`src/rtl/pmu_ahb_master.sv`:
```
// Single-transfer AHB-Lite initiator for PMU register access; zero-wait slave gives accept->rsp in 3 cycles.
// One command outstanding: req_ready_o stays low until the response pulse, and the response cannot be stalled.
module pmu_ahb_master #(
  parameter int                     HADDR_WIDTH = 32,
  parameter int                     HDATA_WIDTH = 32,
  parameter logic [HADDR_WIDTH-1:0] BASE_ADDR   = 32'h80100000,
  parameter int                     N_REGS      = 47,
  parameter int                     TIMEOUT     = 16,
  localparam int                    IDX_W       = $clog2(N_REGS)
) (
  input  logic                   clk_i,
  input  logic                   rstn_i,
  input  logic                   req_valid_i,
  output logic                   req_ready_o,
  input  logic                   req_write_i,
  input  logic [IDX_W-1:0]       req_idx_i,
  input  logic [HDATA_WIDTH-1:0] req_wdata_i,
  output logic                   rsp_valid_o,
  output logic [HDATA_WIDTH-1:0] rsp_rdata_o,
  output logic                   rsp_err_o,
  output logic                   hsel_o,
  output logic [HADDR_WIDTH-1:0] haddr_o,
  output logic                   hwrite_o,
  output logic [1:0]             htrans_o,
  output logic [2:0]             hsize_o,
  output logic [2:0]             hburst_o,
  output logic [3:0]             hprot_o,
  output logic                   hmastlock_o,
  output logic [HDATA_WIDTH-1:0] hwdata_o,
  input  logic                   hready_i,
  input  logic [1:0]             hresp_i,
  input  logic [HDATA_WIDTH-1:0] hrdata_i
);

  localparam int               CNT_W    = $clog2(TIMEOUT);
  localparam logic [CNT_W-1:0] CNT_LAST = CNT_W'(TIMEOUT - 1);
  localparam logic [IDX_W:0]   N_REGS_L = (IDX_W + 1)'(N_REGS);

  localparam logic [1:0] S_IDLE = 2'd0;
  localparam logic [1:0] S_ADDR = 2'd1;
  localparam logic [1:0] S_DATA = 2'd2;
  localparam logic [1:0] S_RESP = 2'd3;

  localparam logic [1:0] HTRANS_IDLE   = 2'b00;
  localparam logic [1:0] HTRANS_NONSEQ = 2'b10;
  localparam logic [1:0] HRESP_OKAY    = 2'b00;

  logic [1:0]             state_q, state_d;
  logic                   ready_q, ready_d;
  logic                   write_q, write_d;
  logic [HDATA_WIDTH-1:0] wdata_q, wdata_d;
  logic                   bad_q, bad_d;
  logic                   sticky_q, sticky_d;
  logic [CNT_W-1:0]       cnt_q, cnt_d;
  logic                   rsp_valid_q, rsp_valid_d;
  logic [HDATA_WIDTH-1:0] rsp_rdata_q, rsp_rdata_d;
  logic                   rsp_err_q, rsp_err_d;
  logic                   hsel_q, hsel_d;
  logic [1:0]             htrans_q, htrans_d;
  logic [HADDR_WIDTH-1:0] haddr_q, haddr_d;
  logic                   hwrite_q, hwrite_d;
  logic [HDATA_WIDTH-1:0] hwdata_q, hwdata_d;

  logic                   done;
  logic                   done_err;
  logic [HDATA_WIDTH-1:0] done_rdata;

  always_comb begin
    state_d     = state_q;
    ready_d     = ready_q;
    write_d     = write_q;
    wdata_d     = wdata_q;
    bad_d       = bad_q;
    sticky_d    = sticky_q;
    cnt_d       = cnt_q;
    hsel_d      = hsel_q;
    htrans_d    = htrans_q;
    haddr_d     = haddr_q;
    hwrite_d    = hwrite_q;
    hwdata_d    = hwdata_q;
    rsp_valid_d = 1'b0;
    rsp_rdata_d = '0;
    rsp_err_d   = 1'b0;
    done        = 1'b0;
    done_err    = 1'b0;
    done_rdata  = '0;

    case (state_q)
      S_IDLE: begin
        if (req_valid_i && ready_q) begin
          ready_d  = 1'b0;
          write_d  = req_write_i;
          wdata_d  = req_wdata_i;
          sticky_d = 1'b0;
          cnt_d    = '0;
          if ({1'b0, req_idx_i} < N_REGS_L) begin
            bad_d    = 1'b0;
            state_d  = S_ADDR;
            hsel_d   = 1'b1;
            htrans_d = HTRANS_NONSEQ;
            haddr_d  = BASE_ADDR + HADDR_WIDTH'({req_idx_i, 2'b00});
            hwrite_d = req_write_i;
          end else begin
            // Out-of-range index spends one silent cycle in DATA so the error
            // answer lands two cycles after accept with the bus left idle.
            bad_d   = 1'b1;
            state_d = S_DATA;
          end
        end
      end
      S_ADDR: begin
        if (hready_i) begin
          state_d  = S_DATA;
          hsel_d   = 1'b0;
          htrans_d = HTRANS_IDLE;
          hwdata_d = write_q ? wdata_q : '0;
        end
      end
      S_DATA: begin
        if (bad_q) begin
          done     = 1'b1;
          done_err = 1'b1;
        end else if (hready_i) begin
          done     = 1'b1;
          done_err = sticky_q | (hresp_i != HRESP_OKAY);
          if (!done_err && !write_q) done_rdata = hrdata_i;
        end else if (cnt_q == CNT_LAST) begin
          done     = 1'b1;
          done_err = 1'b1;
        end else begin
          cnt_d = cnt_q + CNT_W'(1);
          if (hresp_i != HRESP_OKAY) sticky_d = 1'b1;
        end
        if (done) begin
          state_d     = S_RESP;
          rsp_valid_d = 1'b1;
          rsp_err_d   = done_err;
          rsp_rdata_d = done_rdata;
        end
      end
      S_RESP: begin
        state_d = S_IDLE;
        ready_d = 1'b1;
      end
      default: state_d = S_IDLE;
    endcase
  end

  always_ff @(posedge clk_i or negedge rstn_i) begin
    if (!rstn_i) begin
      state_q     <= S_IDLE;
      ready_q     <= 1'b1;
      write_q     <= 1'b0;
      wdata_q     <= '0;
      bad_q       <= 1'b0;
      sticky_q    <= 1'b0;
      cnt_q       <= '0;
      rsp_valid_q <= 1'b0;
      rsp_rdata_q <= '0;
      rsp_err_q   <= 1'b0;
      hsel_q      <= 1'b0;
      htrans_q    <= HTRANS_IDLE;
      haddr_q     <= '0;
      hwrite_q    <= 1'b0;
      hwdata_q    <= '0;
    end else begin
      state_q     <= state_d;
      ready_q     <= ready_d;
      write_q     <= write_d;
      wdata_q     <= wdata_d;
      bad_q       <= bad_d;
      sticky_q    <= sticky_d;
      cnt_q       <= cnt_d;
      rsp_valid_q <= rsp_valid_d;
      rsp_rdata_q <= rsp_rdata_d;
      rsp_err_q   <= rsp_err_d;
      hsel_q      <= hsel_d;
      htrans_q    <= htrans_d;
      haddr_q     <= haddr_d;
      hwrite_q    <= hwrite_d;
      hwdata_q    <= hwdata_d;
    end
  end

  assign req_ready_o = ready_q;
  assign rsp_valid_o = rsp_valid_q;
  assign rsp_rdata_o = rsp_rdata_q;
  assign rsp_err_o   = rsp_err_q;
  assign hsel_o      = hsel_q;
  assign haddr_o     = haddr_q;
  assign hwrite_o    = hwrite_q;
  assign htrans_o    = htrans_q;
  assign hwdata_o    = hwdata_q;
  assign hsize_o     = 3'b010;
  assign hburst_o    = 3'b000;
  assign hprot_o     = 4'b0011;
  assign hmastlock_o = 1'b0;

endmodule

```
`config.mk`:
```
export PLATFORM = asap7
export DESIGN_NAME = pmu_ahb_master
export DESIGN_NICKNAME = d
export VERILOG_FILES = /design/src/rtl/pmu_ahb_master.sv
export SDC_FILE = /design/constraint.sdc
export NUM_CORES = 1
export LEC_CHECK = 0
export ABC_AREA = 1
export BUFFER_PORTS_ARGS = -buffer_cell BUFx4_ASAP7_75t_R
export CAP_MARGIN = 20
export CORE_UTILIZATION = 57
export CORNER = BC
export DETAILED_ROUTE_END_ITERATION = 8
export GPL_TIMING_DRIVEN = 0
export PLACE_DENSITY = 0.88
export SYNTH_ARGS = -nofsm -noshare
export SYNTH_HDL_FRONTEND = slang
export SYNTH_SLANG_ARGS = --single-unit
```
`constraint.sdc`:
```
# times in ps, capacitances in fF
create_clock -name clk_i -period 530 [get_ports clk_i]
set_input_delay 26.5 -clock clk_i [delete_from_list [all_inputs] [get_ports clk_i]]
set_output_delay 26.5 -clock clk_i [all_outputs]
set_load 5 [all_outputs]
```
==> impl_metrics.tcl, run 1 <==
set metrics [dict create \
    cts_setup_buffers 0 \
    synth_common_cells "INVx1, DFFASRHQNx1, AND3x1" \
    synthToLayoutAreaGrowth_pct 52.1 \
    crit_type "reg2reg" \
    crit_arrival_ps 248 \
    worstPathRequired_ps 575 \
    internal-power_mw 1.04 \
    clock_latency_ps 60 \
    fin_skew_ps 3.77 \
    crit_top_cell "NAND2x1" \
    routedWlPerCell_um 1.70 \
    remaining_drc_errors 0 \
    drt_iter0_markers 104 \
    path_max_fanout 7 \
    p_clk_frac 0.240 \
    drtAntennaViolNets 0 \
    holdBufCountCts 143 \
    path_buf_inv 1 \
    worst_pin_slew_ps 235 \
    whs_ps 4.30 \
    cts_root_buf "BUFx4" \
    htreeDepth 4 \
    place_congestion 0.548 \
    vias 6561 \
    drt_wl_total_mm 1.92 \
    grt_usage 0.128 \
    total_power_mw 1.66 \
    hold_path.class "in2reg" \
    grt_pass1_wl_mm 3.12 \
    fin_setup_tns_ps 0 \
    postSynthAreaPerCell_um2 0.139 \
    setup_viol 0 \
    antenna_cells 0 \
    max_slew_margin 0.267 \
    power.leakage_nw 58.4 \
    rsz0062_at_grt "no" \
    end_kind "flop" \
    core-area_um2 135 \
    die_y_um 13.7 \
    portBuffers 154 \
    max-vdd-ir-drop_mv 6.84 \
    yosysTopAreaCell "DFFASRHQNx1" \
    dieArea_um2 188 \
    period_needed_ps 203 \
    synth_cell_types 23 \
    cp_cell_sequence "NAND2x2 > INVx2 > NAND2x1 > NAND2x2 > AOI21x1 > NAND2x1 > NAND2x1" \
    max_freq_mhz 4930 \
    syn_inst 563 \
    grt_max_degree 118 \
    switching_share 0.377 \
    yosys_warnings 1 \
    firstDrtPassIters 4 \
    start_kind "flop" \
    cts_tree "built" \
    ys_seq_area_frac 0.568 \
    synth_ff_type "DFFASRHQNx1" \
    drive_gt1_frac 0.386 \
    critPathSlowestCell "DFFASRHQNx1" \
    rows 43 \
    slowest_delay_ps 59 \
    cts_buffer_depth 2 \
    netlist_top_cells_area "DFFASRHQNx1, AND3x1, AO21x1, INVx1, BUFx2" \
    die_w_um 13.7 \
    via_per_inst 5.82 \
    clock_sinks 117 \
    first_global_vias 6561 \
    synth_seq_cells 117 \
    cts_buffers 17 \
    pwr-share-seq 0.318 \
    maxSlewViolCount 0 \
    power_density_nw_per_um2 14000 \
    synthArstFlopShare 1.00 \
    total_switching_power_mw 0.627 \
    place_hpwl_mm 1.22 \
    synth.most_common_cell "INVx1" \
    netlist.area_leader.share 0.568 \
    fin_nets 1109 \
    pwr-share-comb 0.441 \
    synth_area_um2 78.1 \
    post_cts_resized 0 \
    finalCritPeriodShare 0.383 \
    initial_core_util 0.577 \
    clkTransAtPathRegs_ps 10 \
    final_hold_viol_count 0 \
    outcome "finished, final reports clean" \
    max-cap-violations 0 \
    cp_top_family "simple AND/OR/NAND/NOR gates" \
    ios 191 \
    grt_overflow 0 \
]
[cell families after synthesis]
group                     Yosys count  share of synthesized area
AOI/OAI and AO/OA                  91                      0.112
buffers and inverters             195                      0.136
other                               2                    0.00112
DFF                               117                      0.568
and+or+nand+nor                   157                      0.182
xor gates and xnor gates            1                    0.00205
[through the flow]
| step | util | setup WS (ps) | cells | instance area, um2 |
|---|---|---|---|---|
| after floorplan | - | 348 | 714 | 84.8 |
| after global routing | 0.878 | 320 | 1128 | 119 |
| after CTS | 0.877 | 330 | 1126 | 119 |
| final | 0.878 | 327 | 1128 | 119 |
| after detailed placement | 0.760 | 337 | 954 | 103 |
| after global placement | 0.760 | 338 | 954 | 103 |
[worst min-delay path: stages]
cell,delay (ps)
BUFx2,10
BUFx4,18
OR3x1,14
OAI21x1,6
[cell type report]
class | instances | area [um2]
flip-flops and latches | 117 | 44.4
multi-input cells | 249 | 23.1
fillers | 481 | 16.6
tie cells | 153 | 6.69
clock buffers | 24 | 4.88
inverters | 133 | 5.85
well taps | 86 | 2.51
repair buffers | 299 | 26.3
plain buffers | 62 | 4.78
clock inverters | 5 | 0.423
[power by group through the flow]
stage          sequential, mW  clock (mW)  combinational (mW)
2_1_floorplan           0.524           0               0.515
3_3_place_gp            0.530           0               0.689
3_5_place_dp            0.533           0               0.698
4_1_cts                 0.527       0.401               0.726
5_1_grt                 0.535       0.412               0.763
6_report                0.529       0.400               0.735
[state kept, by name, indices dropped and copies added, names as in the netlist, 2 cells and up]
signal       cells
haddr_o          7
rsp_rdata_o     32
wdata_q         32
cnt_q            4
state_q          2
hwdata_o        32
[metal layers]
layer | global-route usage | wire [um] | vias to the layer above
M1 | - | - | 2449
M2 | 0.256 | 574 | 3391
M3 | 0.276 | 1010 | 582
M4 | 0.0422 | 231 | 139
M5 | 0.0511 | 107 | 0
M6 | 0 | 0 | 0
M7 | 0 | 0 | -
[placed cells by master (no fill, tap or decap), drive strengths merged, types with 4 or more instances in the layout]
cell type and count:
TIEHI 120, BUF 385, OAI21 15, DFFASRHQN 117, AND2 4, AOI21 8
AO21 66, INV 138, NOR2 46, NAND2 35, AND3 68, TIELO 33
[path summary, 6_finish.rpt]
path,startpoint,end,slack [ps],depth (start not counted)
worst max-delay path,state_q[1],cnt_q[2],327,7
worst min-delay path,hready_i,state_q[0],4,4
worst max register to register,state_q[1],cnt_q[2],327,7
worst min register to register,haddr_o[20],haddr_o[20],38,1
max in group asynchronous,rstn_i,req_ready_o,407,2
min in group asynchronous,rstn_i,hwdata_o[3],12,2
Power figures use the tool's default switching activity.
==> run 2, diff against run 1 <==
ABC_AREA = 0   (was 1)
CORE_UTILIZATION = 52   (was 57)
PLACE_DENSITY = 0.82   (was 0.88)
clock period = 210 ps   (was 530 ps; I/O delays follow)
==> run 2 against run 1 <==
The run now ends with negative hold slack unresolved. Sequential share of layout area decreased by 0.65 points. Clock skew increased by 1.9 ps. Routed wire length increased by 21%. Die area increased by 3.4%. Combinational power increased by 110%. Clock power increased to 2.8 times the previous value. Utilization decreased by 0.063 points. Worst hold slack got worse by 13 ps. Clock-buffer cell count increased by 4. Flip-flop and latch count unchanged. Via count increased by 4.2%. Largest power group unchanged.
==> impl_metrics.tcl, run 2 <==
set metrics [dict create \
    outcome "finished with violations" \
    violations "negative hold slack" \
    end_kind "flop" \
    path_max_fanout 10 \
    final_hold_viol_count 8 \
    via_per_inst 6.06 \
    crit_arrival_ps 251 \
    nFillCells 461 \
    portBuffers 154 \
    synthToLayoutAreaGrowth_pct 63.2 \
    path_buf_inv 3 \
    final_common_cell "BUFx2" \
    synth_area_um2 74.1 \
    period_needed_ps 206 \
    mostFrequentLayoutCells "BUFx2, BUFx4, TIEHIx1" \
    syn_inst 483 \
    drive_gt1_frac 0.506 \
    synthArstFlopShare 1.00 \
    reg2regPathDepth 6 \
    fin_ws_ps 4.03 \
    hold_path.class "in2async" \
    postLayoutCoreUtil 0.877 \
    regToRegSetupSlack_ps 4 \
    fin_setup_tns_ps 0 \
    clkTransAtPathRegs_ps 10 \
    antenna_cells 0 \
    core-area_um2 138 \
    first_global_vias 6360 \
    ys_seq_area_frac 0.598 \
    yosysTopAreaCell "DFFASRHQNx1" \
    power_density_nw_per_um2 32900 \
    fin_skew_ps 5.71 \
    cp_top_family "simple AND/OR/NAND/NOR gates" \
    firstDrtPassIters 4 \
    remaining_drc_errors 0 \
    max-vdd-ir-drop_mv 16.0 \
    worstPathRequired_ps 255 \
    max_freq_mhz 4860 \
    grt_overflow 0 \
    finalCritPeriodShare 0.981 \
    netlist.area_leader.share 0.598 \
    cts_root_buf "BUFx4" \
    synth_common_cells "DFFASRHQNx1, INVx1, BUFx2" \
    reg2reg_to "rsp_rdata_o[8]" \
    dieArea_um2 194 \
    dp_cells 874 \
    power.leakage_nw 61.9 \
    grt_usage 0.137 \
    vias 6838 \
    drt_wl_total_mm 2.33 \
    cts_setup_buffers 0 \
    setup_viol 0 \
    clock_sinks 117 \
    htreeDepth 4 \
    cts_tree "built" \
    place_hpwl_mm 1.20 \
    yosys_warnings 1 \
    max-cap-violations 0 \
    postSynthAreaPerCell_um2 0.153 \
    synth_seq_cells 117 \
    rows 43 \
    rsz0062_at_grt "no" \
    initial_core_util 0.537 \
    cp_cell_sequence "INVx2 > AND2x2 > AND5x2 > BUFx3 > AND2x2 > BUFx2" \
    cts_buffers 17 \
    synth_ff_type "DFFASRHQNx1" \
    worst_pin_slew_ps 254 \
    place_congestion 0.567 \
    slowest_delay_ps 56 \
    synth.most_common_cell "DFFASRHQNx1" \
    crit_type "reg2reg" \
    netlist_top_cells_area "DFFASRHQNx1, OAI21x1, INVx1, BUFx2, AND2x2" \
    synth_cell_types 33 \
    clock_latency_ps 63 \
    cts_buffer_depth 2 \
    start_kind "flop" \
    max_slew_margin 0.207 \
    final_cells 1128 \
    dp_slack_ps 27.6 \
    whs_ps -8.81 \
    drt_iter0_markers 207 \
    r2r-start "state_q[1]" \
    critPathSlowestCell "DFFASRHQNx1" \
    grt_pass1_wl_mm 3.32 \
    drtAntennaViolNets 0 \
    grt_max_degree 118 \
    maxSlewViolCount 0 \
    routedWlPerCell_um 2.07 \
    total_power_mw 3.97 \
    die_y_um 13.9 \
    ios 191 \
    die_w_um 13.9 \
    fin_nets 1106 \
    crit_top_cell "AND2x2" \
]
## run 2: changes by cell type after synthesis, sizes merged, moves of 5 or more
cell,previous run,this run
AND3,68,8
INV,133,88
NAND2,35,4
NOR2,46,32
OAI21,15,33
AO21,66,43
AOI21,8,3
OR3,1,33
AND2,4,35
## run 2: worst max path at each step
| stage | cells after the start | to | startpoint | slack (ps) |
|---|---|---|---|---|
| after floorplan | 5 | bad_q | req_ready_o | 37 |
| after global placement | 5 | hwdata_o[29] | state_q[1] | 28 |
| after detailed placement | 5 | hwdata_o[30] | state_q[1] | 28 |
| after CTS | 6 | rsp_rdata_o[1] | state_q[1] | 14 |
| after global routing | 6 | rsp_rdata_o[12] | state_q[1] | 4 |
| final | 6 | rsp_rdata_o[8] | state_q[1] | 4 |
## run 2: power by group
group	switching, mW	internal (mW)	total [mW]
Clock	0.364	0.734	1.10
Sequential	0.219	1.09	1.31
Combinational	0.783	0.788	1.57
## run 2: cell families after synthesis
logic type	after synthesis	synth area share
AO/OA/AOI/OAI	91	0.130
buffers and inverters	150	0.119
flip-flops	117	0.598
other	2	0.00118
AND/OR/NAND/NOR	123	0.152
## run 2: cell type report
class,count,area [um2],share of cell area
Inverter,88,3.88,0.0321
Buffer,62,4.96,0.0410
Clock inverter,4,0.306,0.00253
Sequential cell,117,44.4,0.367
Tie cell,153,6.69,0.0553
Clock buffer,28,5.53,0.0457
Timing Repair Buffer,376,31.9,0.264
Tap cell,86,2.51,0.0207
Multi-Input combinational cell,214,20.8,0.172
## run 2: metal layers
layer,share of wire,wire [um],vias up,global-route usage
M1,-,-,2411,-
M2,0.28,645,3609,0.265
M3,0.54,1260,693,0.299
M4,0.13,310,125,0.0558
M5,0.049,115,0,0.0486
M6,0,0,0,0
M7,0,0,-,0
## run 2: timing repair
action | in CTS | in global routing
hold buffers | 184 | 38
hold endpoints to repair | 90 | 41
gates resized for setup | 0 | 0
## run 2: through the flow
stage          hold slack, ps  instance area, um2
2_1_floorplan           -15.3                80.7
6_report                -8.81                 121
5_1_grt                 -9.03                 121
4_1_cts                 -29.8                 118
3_5_place_dp             30.5                99.0
3_3_place_gp             30.4                99.0
==> run 3, diff against run 2 <==
SETUP_SLACK_MARGIN = 20.0   (was not set)
==> run 3 against run 2 <==
The flow still finishes with violations (negative hold slack). Cell count about the same. Routed wire length down 4.4%. Clock skew is 1.9 ps lower. Flip-flop and latch count is the same. First-iteration DRC count shrank 7.7%.
==> impl_metrics.tcl, run 3 (same netlist as run 2, synthesis figures left out) <==
set metrics [dict create \
    grt_pass1_wl_mm 3.15 \
    cts_buffers 17 \
    fin_skew_ps 3.78 \
    power.leakage_nw 61.3 \
    worst_pin_slew_ps 315 \
    r2r-start "state_q[1]" \
    grt_usage 0.128 \
    post_cts_resized 0 \
    reg2reg_to "hwdata_o[23]" \
    ios 191 \
    wl_m4_um 266 \
    max-vdd-ir-drop_mv 16.1 \
    drt-m2-wl_um 656 \
    fin_nets 1107 \
    start_kind "flop" \
    final_cells 1129 \
    synthToLayoutAreaGrowth_pct 63.4 \
    maxSlewViolCount 0 \
    fin_setup_tns_ps 0 \
    final_hold_viol_count 15 \
    max_slew_margin 0.0165 \
    core-area_um2 138 \
    period_needed_ps 189 \
    nFillCells 457 \
    max-cap-violations 0 \
    violations "negative hold slack" \
    path_buf_inv 2 \
    cp.depth 5 \
    path_max_fanout 10 \
    dp_cells 874 \
    worstPathRequired_ps 254 \
    routedWlPerCell_um 1.97 \
    critPathCapture "hwdata_o[23]" \
    drt_wl_total_mm 2.23 \
    place_congestion 0.567 \
    drt_iter0_markers 191 \
    drtAntennaViolNets 0 \
    drive_gt1_frac 0.506 \
    crit_top_cell "OR3x1" \
    cp_top_family "simple AND/OR/NAND/NOR gates" \
    die_w_um 13.9 \
    first_global_vias 6289 \
    rsz0062_at_grt "no" \
    hold_path.class "in2async" \
    remaining_drc_errors 0 \
    rows 43 \
    cts_root_buf "BUFx4" \
    reg2regPathDepth 5 \
    max_freq_mhz 5290 \
    firstDrtPassIters 4 \
    cts_buffer_depth 2 \
    clock_latency_ps 61 \
    via_per_inst 5.90 \
    finalCritPeriodShare 0.899 \
    slowest_delay_ps 53 \
    regToRegSetupSlack_ps 21 \
    setup_viol 0 \
    total_power_mw 3.98 \
    outcome "finished with violations" \
    crit_arrival_ps 233 \
    dieArea_um2 194 \
    place_hpwl_mm 1.20 \
    crit_type "reg2reg" \
    mostFrequentLayoutCells "BUFx2, BUFx4, TIEHIx1" \
    grt_max_degree 118 \
    final_common_cell "BUFx2" \
    clock_sinks 117 \
    antenna_cells 0 \
    whs_ps -23.9 \
    startpoint "state_q[1]" \
    die_y_um 13.9 \
    critPathSlowestCell "DFFASRHQNx1" \
    htreeDepth 4 \
    vias 6664 \
    initial_core_util 0.537 \
    portBuffers 154 \
    cp_cell_sequence "INVx2 > OR3x1 > BUFx2 > OR3x1 > OAI21x1" \
    clkTransAtPathRegs_ps 12 \
    grt_overflow 0 \
    power_density_nw_per_um2 32900 \
    dr_wl_m3_mm 1.20 \
    end_kind "flop" \
    cts_tree "built" \
]
## run 3: changes by cell type in the layout (fill, tap and decap cells not counted), sizes merged
| cell | before | now |
|---|---|---|
| BUF | 466 | 467 |
## run 3: worst min-delay path by stage
stage	startpoint	end	slack, ps	depth (start not counted)
detailed placement	hrdata_i[0]	rsp_rdata_o[0]	30	2
global route	rstn_i	rsp_rdata_o[11]	-8	2
CTS	req_idx_i[4]	haddr_o[6]	-23	3
global placement	hrdata_i[26]	rsp_rdata_o[26]	30	2
floorplan	rstn_i	req_ready_o	-15	0
finish	rstn_i	rsp_rdata_o[11]	-24	2
## run 3: layer usage
layer	vias to the layer above	GRT usage	part of all wire
M7	-	0	0
M6	0	0	0
M5	0	0.0469	0.048
M4	121	0.0412	0.12
M3	649	0.282	0.54
M2	3481	0.255	0.29
M1	2413	-	-
## run 3: worst register-to-register path, delay by kind of cell (launching register included)
| family | cells | stage delay, ps |
|---|---|---|
| buffers and inverters | 2 | 49 |
| flip-flops | 1 | 53 |
| AO/OA/AOI/OAI | 1 | 7 |
| AND/OR/NAND/NOR | 2 | 63 |
## run 3: layout make-up
type / instances / area [um2] / share of cell area
Sequential cell: 117 / 44.4 / 0.366
Tie cell: 153 / 6.69 / 0.0553
Clock buffer: 28 / 5.53 / 0.0456
Timing Repair Buffer: 377 / 32.0 / 0.264
Clock inverter: 4 / 0.306 / 0.00253
Multi-Input combinational cell: 214 / 20.8 / 0.172
Inverter: 88 / 3.88 / 0.0320
Buffer: 62 / 4.96 / 0.0409
Tap cell: 86 / 2.51 / 0.0207
## run 3: repair_timing
action                                 4_1_cts  5_1_grt
endpoints found under the hold margin       90       48
setup buffers                                0        3
setup endpoints to repair                    0       50
hold buffers                               183       37
## run 3: power by group
group | switching (mW) | internal (mW)
Clock | 0.359 | 0.734
Sequential | 0.214 | 1.09
Combinational | 0.781 | 0.806
## run 3: per-stage QoR
step	hold slack [ps]	util	cell area (um2)	worst slack, ps
floorplan	-15.3	-	80.7	36.6
global placement	30.4	0.717	99.0	28.2
detailed placement	30.5	0.717	99.0	27.6
CTS	-22.6	0.856	118	23.0
global route	-8.26	0.878	121	17.9
finish	-23.9	0.878	121	21.1
